==> config.mk <==
export PLATFORM = ihp-sg13g2
export DESIGN_NAME = rom_fetch_unit_flat
export DESIGN_NICKNAME = d
export VERILOG_FILES = /design/src/rtl/rom_fetch_unit_if.sv /design/src/rtl/rom_fetch_unit.sv /design/src/flat_wrapper.sv
export SDC_FILE = /design/constraint.sdc
export NUM_CORES = 1
export LEC_CHECK = 0
export ABC_AREA = 1
export BUFFER_PORTS_ARGS = -buffer_cell sg13g2_buf_2
export CORE_ASPECT_RATIO = 0.6
export CORE_MARGIN = 35
export CORE_UTILIZATION = 49
export CTS_CLUSTER_SIZE = 6
export DETAILED_ROUTE_END_ITERATION = 7
export GPL_TIMING_DRIVEN = 0
export PLACE_DENSITY_LB_ADDON = 0.3
export SETUP_SLACK_MARGIN = 0.2
export SLEW_MARGIN = 20
export SYNTH_ARGS = -nofsm -noshare
export SYNTH_HDL_FRONTEND = slang
export SYNTH_SLANG_ARGS = --single-unit
==> constraint.sdc <==
create_clock -name clk -period 0.8 [get_ports clk]
set_input_delay 0.16 -clock clk [delete_from_list [all_inputs] [get_ports clk]]
set_output_delay 0.16 -clock clk [all_outputs]
set_load 0.03 [all_outputs]
==> src/rtl/rom_fetch_unit_if.sv <==
// rom_fetch_unit_if: bus bundle between the fetch unit, the program ROM and
// the instruction decoder. All vectors are numbered with bit 0 as the MSB.
//   addr     : ROM address (fetch unit -> ROM)
//   enrom    : ROM enable, high on fetch cycles (fetch unit -> ROM)
//   data     : ROM read data, combinational from addr (ROM -> fetch unit)
//   ir       : head-of-queue instruction (fetch unit -> decoder)
//   ir_pc    : address ir was fetched from (fetch unit -> decoder)
//   ir_valid : ir holds a real instruction (fetch unit -> decoder)
//   ir_ready : decoder takes ir this cycle (decoder -> fetch unit)
// master = fetch unit side, slave = ROM/decoder side.
interface rom_fetch_unit_if #(
  parameter int AW = 8,
  parameter int DW = 13
);
  logic [0:AW-1] addr;
  logic          enrom;
  logic [0:DW-1] data;
  logic [0:DW-1] ir;
  logic [0:AW-1] ir_pc;
  logic          ir_valid;
  logic          ir_ready;

  modport master (
    output addr, enrom, ir, ir_pc, ir_valid,
    input  data, ir_ready
  );

  modport slave (
    input  addr, enrom, ir, ir_pc, ir_valid,
    output data, ir_ready
  );
endinterface

==> src/rtl/rom_fetch_unit.sv <==
// rom_fetch_unit: instruction fetch sequencer. Owns the program counter,
// reads the program ROM one word per fetch cycle into a small prefetch
// queue and presents the queue head to the decoder over valid/ready.
// Ports:
//   clk, rst_n : clock (rising edge), asynchronous active-low reset
//   start      : pulse, IDLE/HALTED -> RUN
//   halt       : pulse, stop fetching and go HALTED
//   jmp        : load pc from jmp_addr and flush the queue
//   jmp_addr   : jump target (bit 0 = MSB)
//   pc         : next fetch address
//   busy       : high while in RUN
//   wrapped    : sticky, pc has rolled over from the top address
//   bus        : ROM + decoder bundle (rom_fetch_unit_if.master)
//
// state   | meaning
// --------+---------------------------------------------------
// IDLE    | out of reset, waiting for start
// RUN     | fetching whenever the queue has room
// HALTED  | fetching stopped, queue drains, start resumes at pc
module rom_fetch_unit #(
  parameter int AW       = 8,
  parameter int DW       = 13,
  parameter int DEPTH    = 2,
  parameter int RESET_PC = 0,
  parameter int WRAP     = 1
) (
  input  logic          clk,
  input  logic          rst_n,
  input  logic          start,
  input  logic          halt,
  input  logic          jmp,
  input  logic [0:AW-1] jmp_addr,
  output logic [0:AW-1] pc,
  output logic          busy,
  output logic          wrapped,
  rom_fetch_unit_if.master bus
);

  localparam int PW = $clog2(DEPTH);
  localparam int CW = PW + 1;
  localparam logic [CW-1:0] DEPTH_C    = CW'(DEPTH);
  localparam logic [0:AW-1] RESET_PC_C = AW'(RESET_PC);
  localparam logic [0:AW-1] PC_MAX     = {AW{1'b1}};

  typedef enum logic [1:0] {S_IDLE, S_RUN, S_HALTED} state_t;

  state_t        state, state_nxt;
  logic [CW-1:0] count;
  logic [PW-1:0] rd_ptr, wr_ptr;
  logic [0:DW-1] q_data [DEPTH];
  logic [0:AW-1] q_pc   [DEPTH];
  logic          fetch, pop, last, ir_valid;

  assign last     = (pc == PC_MAX);
  assign ir_valid = (count != '0);
  // A jump discards the queue, so a handshake in the jump cycle is dropped.
  assign pop      = ir_valid && bus.ir_ready && !jmp;

  always_comb begin
    state_nxt = state;
    fetch     = (state == S_RUN) && (count < DEPTH_C) && !jmp && !halt;
    case (state)
      S_IDLE:   if (start) state_nxt = S_RUN;
      S_RUN:    if (halt || (WRAP == 0 && fetch && last)) state_nxt = S_HALTED;
      S_HALTED: if (start) state_nxt = S_RUN;
      default:  state_nxt = S_IDLE;
    endcase
  end

  always_ff @(posedge clk or negedge rst_n) begin
    if (!rst_n) state <= S_IDLE;
    else        state <= state_nxt;
  end

  always_ff @(posedge clk or negedge rst_n) begin
    if (!rst_n) begin
      pc      <= RESET_PC_C;
      count   <= '0;
      rd_ptr  <= '0;
      wr_ptr  <= '0;
      wrapped <= 1'b0;
    end else if (jmp) begin
      pc     <= jmp_addr;
      count  <= '0;
      rd_ptr <= '0;
      wr_ptr <= '0;
    end else begin
      if (fetch) begin
        pc     <= pc + AW'(1);
        wr_ptr <= wr_ptr + PW'(1);
        if (last) wrapped <= 1'b1;
      end
      if (pop) rd_ptr <= rd_ptr + PW'(1);
      case ({fetch, pop})
        2'b10:   count <= count + CW'(1);
        2'b01:   count <= count - CW'(1);
        default: count <= count;
      endcase
    end
  end

  // Queue storage needs no reset: every read is gated by ir_valid.
  always_ff @(posedge clk) begin
    if (fetch) begin
      q_data[wr_ptr] <= bus.data;
      q_pc[wr_ptr]   <= pc;
    end
  end

  assign bus.addr     = pc;
  assign bus.enrom    = fetch;
  assign bus.ir_valid = ir_valid;
  assign bus.ir       = ir_valid ? q_data[rd_ptr] : '0;
  assign bus.ir_pc    = ir_valid ? q_pc[rd_ptr]   : '0;
  assign busy         = (state == S_RUN);

endmodule
==> src/flat_wrapper.sv <==
// flat-port wrapper written by rule: the top's interface ports become plain ports
module rom_fetch_unit_flat 
#(
  parameter int AW       = 8,
  parameter int DW       = 13,
  parameter int DEPTH    = 2,
  parameter int RESET_PC = 0,
  parameter int WRAP     = 1
)
  (clk, rst_n, start, halt, jmp, jmp_addr, pc, busy, wrapped, bus_addr, bus_enrom, bus_ir, bus_ir_pc, bus_ir_valid, bus_data, bus_ir_ready);
  rom_fetch_unit_if #(.AW(AW), .DW(DW)) bus_i ();
  input  logic clk;
  input  logic rst_n;
  input  logic start;
  input  logic halt;
  input  logic jmp;
  input  logic [0:AW-1] jmp_addr;
  output logic [0:AW-1] pc;
  output logic busy;
  output logic wrapped;
  output wire logic [$bits(bus_i.addr)-1:0] bus_addr;
  output wire logic [$bits(bus_i.enrom)-1:0] bus_enrom;
  output wire logic [$bits(bus_i.ir)-1:0] bus_ir;
  output wire logic [$bits(bus_i.ir_pc)-1:0] bus_ir_pc;
  output wire logic [$bits(bus_i.ir_valid)-1:0] bus_ir_valid;
  input wire logic [$bits(bus_i.data)-1:0] bus_data;
  input wire logic [$bits(bus_i.ir_ready)-1:0] bus_ir_ready;
  assign bus_addr = bus_i.addr;
  assign bus_enrom = bus_i.enrom;
  assign bus_ir = bus_i.ir;
  assign bus_ir_pc = bus_i.ir_pc;
  assign bus_ir_valid = bus_i.ir_valid;
  assign bus_i.data = bus_data;
  assign bus_i.ir_ready = bus_ir_ready;
  rom_fetch_unit #(.AW(AW), .DW(DW), .DEPTH(DEPTH), .RESET_PC(RESET_PC), .WRAP(WRAP)) u_core (.clk(clk), .rst_n(rst_n), .start(start), .halt(halt), .jmp(jmp), .jmp_addr(jmp_addr), .pc(pc), .busy(busy), .wrapped(wrapped), .bus(bus_i));
endmodule
==> results.yml, run 1 <==
outcome:
  status: "complete, but fails checks"
  violations: "fanout limit, setup timing"
route:
  metal4_length_um: 3520
  routedWlPerCell_um: 42.0
  routed_via_density: 6.73
  wl_metal2_um: 10600
  totalWireLength_um: 23700
  drtPass1Iterations: 5
  via_count: 3805
  ant_nets: 0
  dr.first_iter.drc_count: 434
  wl_metal3_um: 9490
  drc_errors: 0
synthesis:
  synthCells: 332
  synth.area.top_cells: "dfrbpq_1 (55%), o21ai_1 (13%), nand2_1 (9.9%), inv_1 (5.4%), a21oi_1 (4.1%)"
  ys_seq_area_share_pct: 55.4
  netlist_area_mm2: 0.00504
  synthMuxAreaShare_pct: 0
  yosysTopAreaCell: "dfrbpq_1"
  synth_top_cell_area_share_pct: 55.4
  synth_warnings: 1
  synth.distinct_cells: 21
  synth_xor_area_share_pct: 0.576
  yosys.area_share.simple_pct: 15.3
  synth_comb_area_leader: "compound AO/OA/AOI/OAI gates"
  synth-compound-area-share_pct: 17.8
  synth.avg_cell_area_um2: 15.2
  synth.ff_latch_count: 57
worst_setup_path:
  critPathKind: "flip-flop to flip-flop"
  cp_max_fo: 8
  worstPathRequired_ps: 980
  crit_path_end_kind: "flip-flop"
  critical_path_arrival_ps: 1730
  worst_setup_path_start_kind: "flip-flop"
sta:
  layout_min_cycle_time_ps: 1550
  finalClockSkew_ps: 10.2
  drv_slew: 0
  grt_setup_unrepaired: "true"
  finalCritPeriodShare_pct: 194
  finalWorstSetupSlack_ps: -751
  slew_headroom_pct: 88.7
  setup_violations: 96
  fmax_mhz: 645
  hold_violations: 0
  drv_fanout: 1
  tightest_slew_ps: 284
  whs_ps: 20.5
  finalSetupTns_ps: -49390
floorplanning:
  row_count: 20
  die_y_um: 149
  taps: 0
  die-area_mm2: 0.0298
  die_x_um: 201
  initial_core_util_pct: 51.0
  core_mm2: 0.00987
  ioPinCount: 68
placement:
  port_buffers: 66
  placedInstanceArea_mm2: 0.00633
  hpwl_um: 9830
  gp_congestion: 0.521
power_and_ir_drop:
  power_mw: 15.7
  peakVddDrop_mv: 42.2
  power_density_mw_per_mm2: 1670
  p_leak_nw: 178
hold_path:
  hold_class: "input pin to flip-flop"
clock_tree:
  cts-root-buf: "buf_4"
  path_clk_slew_ps: 40
  cts_buffer_depth: 2
  numCtsBuffers: 17
  htree_levels: 4
  cts_num_sinks: 57
  tritoncts: "done"
  insertion_delay_ps: 350
cells_and_area:
  final_cell_area_mm2: 0.00939
  num_antenna_cells: 0
  drive_above_1_share_pct: 40.7
  layout.nets: 579
  syn2layout_area_growth_pct: 86.4
  final_util_pct: 95.1
global_routing:
  track_usage_pct: 8.38
  overflow: 0
  grt_max_degree: 17
  grt_pass1_wl_um: 27000
  antenna_found_initial: 0
  grt_pass1_vias: 3332
flow_run:
  maxCapViolCount: 0
[worst paths after layout]
kind	startpoint	to	slack, ps	cells past startpoint
min reg2reg	u_core.q_data[0][5]	u_core.q_data[0][5]	300	2
max reg2reg	u_core.state[0]	u_core.q_data[1][7]	-750	10
max	u_core.state[0]	u_core.q_data[1][7]	-750	10
min in group asynchronous	rst_n	u_core.bus.addr[5]	300	2
max in group asynchronous	rst_n	u_core.count[0]	450	2
min	jmp_addr[4]	u_core.bus.addr[4]	20	3
[sequential cells by signal (all words and copies together) (netlist names)]
signal and flops:
u_core.q_data 26, u_core.rd_ptr 1, u_core.wrapped 1, u_core.state 2, u_core.bus.addr 8, u_core.q_pc 16, u_core.count 2, u_core.wr_ptr 1
[worst max-delay path, stage by stage, from the launching register on]
cell      delay, ps
dfrbpq_1        200
inv_2            50
nor3_2          110
nand3_1         240
buf_8           150
inv_8            30
buf_16           70
nand2_2         160
buf_8           130
buf_16           80
o21ai_1         150
[synth_stat cells (all sizes together)]
master and count:
a21o 1, a21oi 23, a22oi 2, buf 24, dfrbpq 57, inv 53, nand2 71, nand2b 2
nand3 16, nand4 1, nor2 3, nor3 4, o21ai 72, tiehi 1, xnor2 2
[layout make-up]
type	instances	area, µm²
plain buffers	24	593
flip-flops and latches	57	2820
inverters	53	336
repair buffers	160	2920
tie cells	42	305
fillers	142	481
multi-input cells	197	1930
clock inverters	7	38.1
clock buffers	25	450
[cells by family (layout without fill, tap and decap cells)]
logic type | after synthesis | after routing
AO/OA/AOI/OAI | 98 | 98
XOR/XNOR | 2 | 2
buffers and inverters | 77 | 269
flip-flops | 57 | 57
other | 1 | 42
AND/OR/NAND/NOR | 97 | 97
[per-stage QoR]
stage	setup WS, ps	instances
floorplan	-143	373
global placement	-275	439
detailed placement	-717	456
CTS	-433	541
global route	-765	565
finish	-751	565
[layer usage]
metal | vias to the layer above | global-route usage (%) | part of all wire (%)
Metal1 | 1522 | - | -
Metal3 | 409 | 12.4 | 40
Metal4 | 22 | 0.649 | 15
Metal2 | 1852 | 21.5 | 45
Metal5 | - | 0 | 0.53
[placed cells by master, fill, tap and decap left out, types with 22 or more instances in the layout]
cell type	instances
buf_1	55
nand2_2	31
inv_1	52
nand2_1	40
buf_8	79
dfrbpq_1	44
buf_16	27
o21ai_1	72
tiehi	42
a21oi_2	22
buf_2	41
[power by group]
part | switching (mW) | internal (mW)
registers | 0.575 | 5.31
clock network | 1.13 | 1.65
logic | 3.49 | 3.53
total | 5.20 | 10.5
[what timing repair did]
item,4_1_cts,5_1_grt
endpoints found under the setup margin,96,98
gates cloned,0,0
hold buffers,1,1
gates resized for setup,197,51
pin swaps,26,21
hold endpoints to repair,1,1
setup buffers,52,23
Note: power is estimated with default switching activity, not from simulation.
==> run 2: changes to the inputs <==
- CORE_ASPECT_RATIO: 0.6 -> 1.4
==> run 2 against run 1 <==
Net effect:
- the run still ends with fanout limit, setup timing unresolved
- core utilization is 0.94 points higher
- worst setup slack improved by 180 ps
- register-to-register slack better by 180 ps
- critical endpoint is now u_core.count[1]
- largest power group unchanged
- via count shrank 5.8%
- combinational power is 1% lower
- largest cell class unchanged
- non-clock buffer count is 4 lower
- wire length fell by 14%
- hold slack worse by 5.0 ps
- critical path type unchanged
- die area decreased by 0.89%
- total power down 1.8%
==> results.yml, run 2 (synthesis gave the netlist of run 1 again) <==
outcome:
  status: "complete, but fails checks"
  violations: "fanout limit, setup timing"
worst_setup_path:
  critPathMostFrequentCell: "nand2_2"
  crit_path_end_kind: "flip-flop"
  critical_path_arrival_ps: 1590
  slowest_delay_ps: 190
  r2r_cells: 14
  slowest_stage: "dfrbpq_2"
  rr_endpoint: "u_core.count[1]"
  worst_setup_path_start_kind: "flip-flop"
  crit_buf_inv: 7
  timing.rr.start: "u_core.count[0]"
  critPathKind: "flip-flop to flip-flop"
  crit_chain: "inv_2, nand2_2, buf_1, buf_1, buf_2, buf_1, buf_2, nand2_2, nand2_2, nand2_2, o21ai_1, buf_2, nand3_1, nand2_1"
  cp_max_fo: 4
  critPathTopFamily: "buffers and inverters"
  rrSetupSlack_ps: -570
  worstPathRequired_ps: 1020
flow_run:
  maxCapViolCount: 0
hold_path:
  min_from: "halt"
  hold_depth: 3
  hold_class: "input pin to flip-flop"
  hold_end: "u_core.state[1]"
route:
  drc_errors: 0
  via_count: 3586
  dr.max_layer_used: "Metal5"
  ant_nets: 0
  totalWireLength_um: 20300
  routedWlPerCell_um: 36.2
  wl_metal3_um: 7420
  metal4_length_um: 2660
  dr.first_iter.drc_count: 321
  drtPass1Iterations: 4
  routed_via_density: 6.39
  wl_metal2_um: 10200
cells_and_area:
  multi_input_area_mm2: 0.00193
  syn2layout_area_growth_pct: 84.8
  num_antenna_cells: 0
  final_util_pct: 96.1
  layout.nets: 575
  largest_reg_flops: 26
  drive_above_1_share_pct: 41.9
  fin_cells: 561
  fillers: 131
  seqCellArea_mm2: 0.00282
  final_common_cell: "buf_8"
  registers.top_by_ff_count: "u_core.q_data"
  final_cell_mix: "buf_8 (82), o21ai_1 (72), inv_1 (52)"
global_routing:
  antenna_found_initial: 0
  grt_pass1_vias: 3010
  track_usage_pct: 6.94
  grt_max_degree: 17
  grt_pass1_wl_um: 22400
  overflow: 0
floorplanning:
  initial_core_util_pct: 52.0
  die_y_um: 190
  core_mm2: 0.00969
  die-area_mm2: 0.0296
  die_x_um: 156
  ioPinCount: 68
  row_count: 30
  taps: 0
sta:
  layout_min_cycle_time_ps: 1370
  fmax_mhz: 728
  finalClockSkew_ps: 10.3
  slew_headroom_pct: 89.7
  finalSetupTns_ps: -38190
  tightest_slew_ps: 257
  setup_violations: 94
  drv_slew: 0
  drv_fanout: 1
  finalWorstSetupSlack_ps: -574
  whs_ps: 15.5
  hold_violations: 0
  grt_setup_unrepaired: "true"
  finalCritPeriodShare_pct: 172
clock_tree:
  numCtsBuffers: 17
  path_clk_slew_ps: 30
  htree_levels: 4
  cts_num_sinks: 57
  tritoncts: "done"
  insertion_delay_ps: 340
  cts-root-buf: "buf_4"
  cts_buffer_depth: 2
placement:
  hpwl_um: 9270
  gp_congestion: 0.541
  dp_cells: 456
  port_buffers: 66
power_and_ir_drop:
  p_leak_nw: 173
  peakVddDrop_mv: 11.4
  power_mw: 15.4
  power_density_mw_per_mm2: 1660
[run 2: changes by cell type in the layout (fill, tap and decap cells not counted), moves of 2 or more]
cell | previous run | this run
buf_8 | 79 | 82
buf_1 | 55 | 47
buf_16 | 27 | 25
buf_2 | 41 | 47
buf_4 | 5 | 3
[run 2: area by class of cell]
class                      count  area share (%)
timing repair buffer         156            31.6
sequential                    57            30.3
multi-input combinational    197            20.7
buffer                        24            5.42
clock buffer                  25            4.83
inverter                      53            3.49
tie                           42            3.27
clock inverter                 7           0.409
[run 2: report_power, final]
part           switching [mW]  internal [mW]  total [mW]
combinational            3.30           3.64        6.94
sequential              0.517           5.31        5.83
clock                    1.00           1.64        2.65
[run 2: what timing repair did]
item / 4_1_cts / 5_1_grt
hold buffers: 1 / 0
pin swaps: 31 / 22
setup buffers: 51 / 21
gates resized for setup: 186 / 60
setup endpoints to repair: 96 / 98
hold endpoints to repair: 1 / 0
[run 2: worst max-delay path by stage]
stage                                from                    to  cells after the start
after floorplan           u_core.state[0]     u_core.q_pc[1][3]                      8
after global placement               halt  u_core.q_data[1][12]                      8
after global routing      u_core.count[1]   u_core.q_data[1][3]                     11
after CTS                 u_core.count[0]          bus_ir_pc[7]                      8
final                     u_core.count[0]       u_core.count[1]                     14
after detailed placement             halt   u_core.q_data[1][3]                     10
[run 2: through the flow]
step	cell area [µm²]	setup slack (ps)
2_1_floorplan	5600	-143
3_3_place_gp	6200	-286
3_5_place_dp	6330	-710
4_1_cts	8590	-434
5_1_grt	9310	-645
6_report	9310	-574
[run 2: per-layer routing]
metal / up-vias / global-route usage [%]
Metal4: 5 / 0.222
Metal3: 339 / 9.61
Metal1: 1518 / -
Metal2: 1724 / 18.9
Metal5: - / 0
[run 2: tightest hold or removal path, delay by kind of cell]
family | cells | cell delay, ps
buffers and inverters | 1 | 70
AOI/OAI and AO/OA | 1 | 50
and+or+nand+nor | 1 | 40
==> run 3: changes to the inputs <==
- BUFFER_PORTS_ARGS: -buffer_cell sg13g2_buf_2 -> not set
- CORE_UTILIZATION: 49 -> 50
- DONT_BUFFER_PORTS: not set -> 1
==> run 3 against run 2 <==
Net effect:
- the run still ends with fanout limit, setup timing unresolved
- combinational power down 34%
- sequential share of layout area up 4.0 points
- clock skew down 6.1 ps
- total power down 15%
- fmax up 12%
- sequential power up 1%
- clock power down 3%
- non-clock buffer count down 60
- core utilization down 10 points
- register-to-register slack better by 140 ps
- critical endpoint is now u_core.q_pc[1][6]
==> results.yml, run 3 (synthesis gave the netlist of run 1 again) <==
worst_setup_path:
  slowest_stage: "dfrbpq_2"
  cp_max_fo: 6
  worstPathRequired_ps: 1000
  critPathMostFrequentCell: "buf_1"
  critPathTopFamily: "simple AND/OR/NAND/NOR gates"
  r2r_cells: 10
  rr_endpoint: "u_core.q_pc[1][6]"
  critical_path_arrival_ps: 1440
  rrSetupSlack_ps: -430
  crit_buf_inv: 5
  critPathKind: "flip-flop to flip-flop"
  worst_setup_path_start_kind: "flip-flop"
  crit_chain: "nor3_2, nand3_1, buf_8, inv_16, nand2_2, buf_1, buf_1, buf_1, nand2_1, o21ai_1"
  crit_path_end_kind: "flip-flop"
  timing.rr.start: "u_core.state[1]"
  slowest_delay_ps: 200
cells_and_area:
  largest_reg_flops: 26
  fillers: 274
  registers.top_by_ff_count: "u_core.q_data"
  final_util_pct: 85.8
  drive_above_1_share_pct: 31.7
  seqCellArea_mm2: 0.00282
  final_cell_mix: "o21ai_1 (72), inv_1 (52), buf_8 (50)"
  final_common_cell: "o21ai_1"
  syn2layout_area_growth_pct: 63.3
  multi_input_area_mm2: 0.00194
  num_antenna_cells: 0
  fin_cells: 501
  layout.nets: 516
sta:
  hold_violations: 0
  drv_slew: 0
  whs_ps: 27.6
  fmax_mhz: 812
  grt_setup_unrepaired: "true"
  finalWorstSetupSlack_ps: -432
  finalCritPeriodShare_pct: 154
  drv_fanout: 1
  setup_violations: 88
  layout_min_cycle_time_ps: 1230
  tightest_slew_ps: 217
  finalClockSkew_ps: 4.25
  slew_headroom_pct: 91.3
global_routing:
  track_usage_pct: 6.44
  grt_pass1_vias: 2780
  grt_max_degree: 17
  grt_pass1_wl_um: 20700
  antenna_found_initial: 0
  overflow: 0
hold_path:
  hold_class: "input pin to flip-flop"
  min_from: "bus_ir_ready"
  hold_end: "u_core.rd_ptr"
  hold_depth: 4
clock_tree:
  cts_num_sinks: 57
  htree_levels: 4
  insertion_delay_ps: 330
  cts-root-buf: "buf_4"
  cts_buffer_depth: 2
  path_clk_slew_ps: 30
  cts_hold_buffers: 24
  tritoncts: "done"
  numCtsBuffers: 17
floorplanning:
  die_x_um: 155
  row_count: 30
  ioPinCount: 68
  die-area_mm2: 0.0292
  die_y_um: 189
  taps: 0
  initial_core_util_pct: 52.6
  core_mm2: 0.00958
power_and_ir_drop:
  power_mw: 13.1
  peakVddDrop_mv: 21.6
  power_density_mw_per_mm2: 1590
  p_leak_nw: 186
route:
  dr.first_iter.drc_count: 289
  routedWlPerCell_um: 32.2
  drtPass1Iterations: 4
  totalWireLength_um: 16100
  routed_via_density: 6.06
  ant_nets: 0
  drc_errors: 0
  via_count: 3038
outcome:
  violations: "fanout limit, setup timing"
  status: "complete, but fails checks"
placement:
  hpwl_um: 8800
  port_buffers: 0
  gp_congestion: 0.547
  dp_cells: 387
flow_run:
  maxCapViolCount: 0
[run 3: cell count changes in the layout (fill, tap and decap cells not counted), moves of 2 or more]
cell           change
nand2_1            -5
buf_1              -4
buf_16             -8
a21oi_1            +2
a21oi_2            -2
nand2_2            +5
dlygate4sd3_1     +23
buf_8             -32
buf_2             -40
[run 3: routing by layer]
metal	wire length, µm	vias up	track usage (%)
Metal5	0	-	0
Metal3	5960	154	8.96
Metal2	9160	1477	17.6
Metal1	-	1407	-
Metal4	1010	0	0
[run 3: area by class of cell]
cell class | instances | share of cell area [%]
Buffer | 24 | 6.77
Clock buffer | 24 | 5.38
Clock inverter | 7 | 0.463
Inverter | 53 | 4.19
Multi-Input combinational cell | 197 | 23.6
Sequential cell | 57 | 34.2
Tie cell | 42 | 3.71
Timing Repair Buffer | 96 | 21.4
Timing Repair inverter | 1 | 0.221
[run 3: tightest hold or removal path: stages]
cell and delay [ps]:
nand2_2 50, inv_2 30, nand3_1 40, o21ai_1 40
[run 3: worst max-delay path by stage]
stage | startpoint | end | slack (ps) | depth (start not counted)
2_1_floorplan | u_core.state[0] | u_core.q_pc[1][3] | -140 | 8
3_3_place_gp | u_core.bus.addr[6] | u_core.wrapped | -290 | 4
3_5_place_dp | u_core.state[0] | u_core.q_pc[1][4] | -490 | 9
4_1_cts | u_core.count[0] | bus_ir[6] | -430 | 6
5_1_grt | u_core.state[1] | u_core.q_pc[1][6] | -520 | 10
6_report | u_core.state[1] | u_core.q_pc[1][6] | -430 | 10
[run 3: where the power goes]
| part | total (mW) | switching, mW | internal, mW |
|---|---|---|---|
| Sequential | 5.89 | 0.577 | 5.32 |
| Combinational | 4.60 | 2.66 | 1.93 |
| Clock | 2.58 | 0.956 | 1.63 |
[run 3: repair_timing]
| action | CTS | global route |
|---|---|---|
| setup endpoints to repair | 97 | 106 |
| endpoints found under the hold margin | 51 | 1 |
| pin swaps | 28 | 17 |
| setup buffers | 44 | 12 |
| gates resized for setup | 125 | 38 |
| cloned | 1 | 0 |
[run 3: metrics by stage]
stage                     setup slack (ps)  cell area (µm²)  TNS [ps]
after global placement                -294             5600    -13110
after detailed placement              -490             5700    -25650
after global routing                  -518             8220    -36390
after CTS                             -427             7830    -27770
after floorplan                       -143             5600     -5870
final                                 -432             8220    -29950
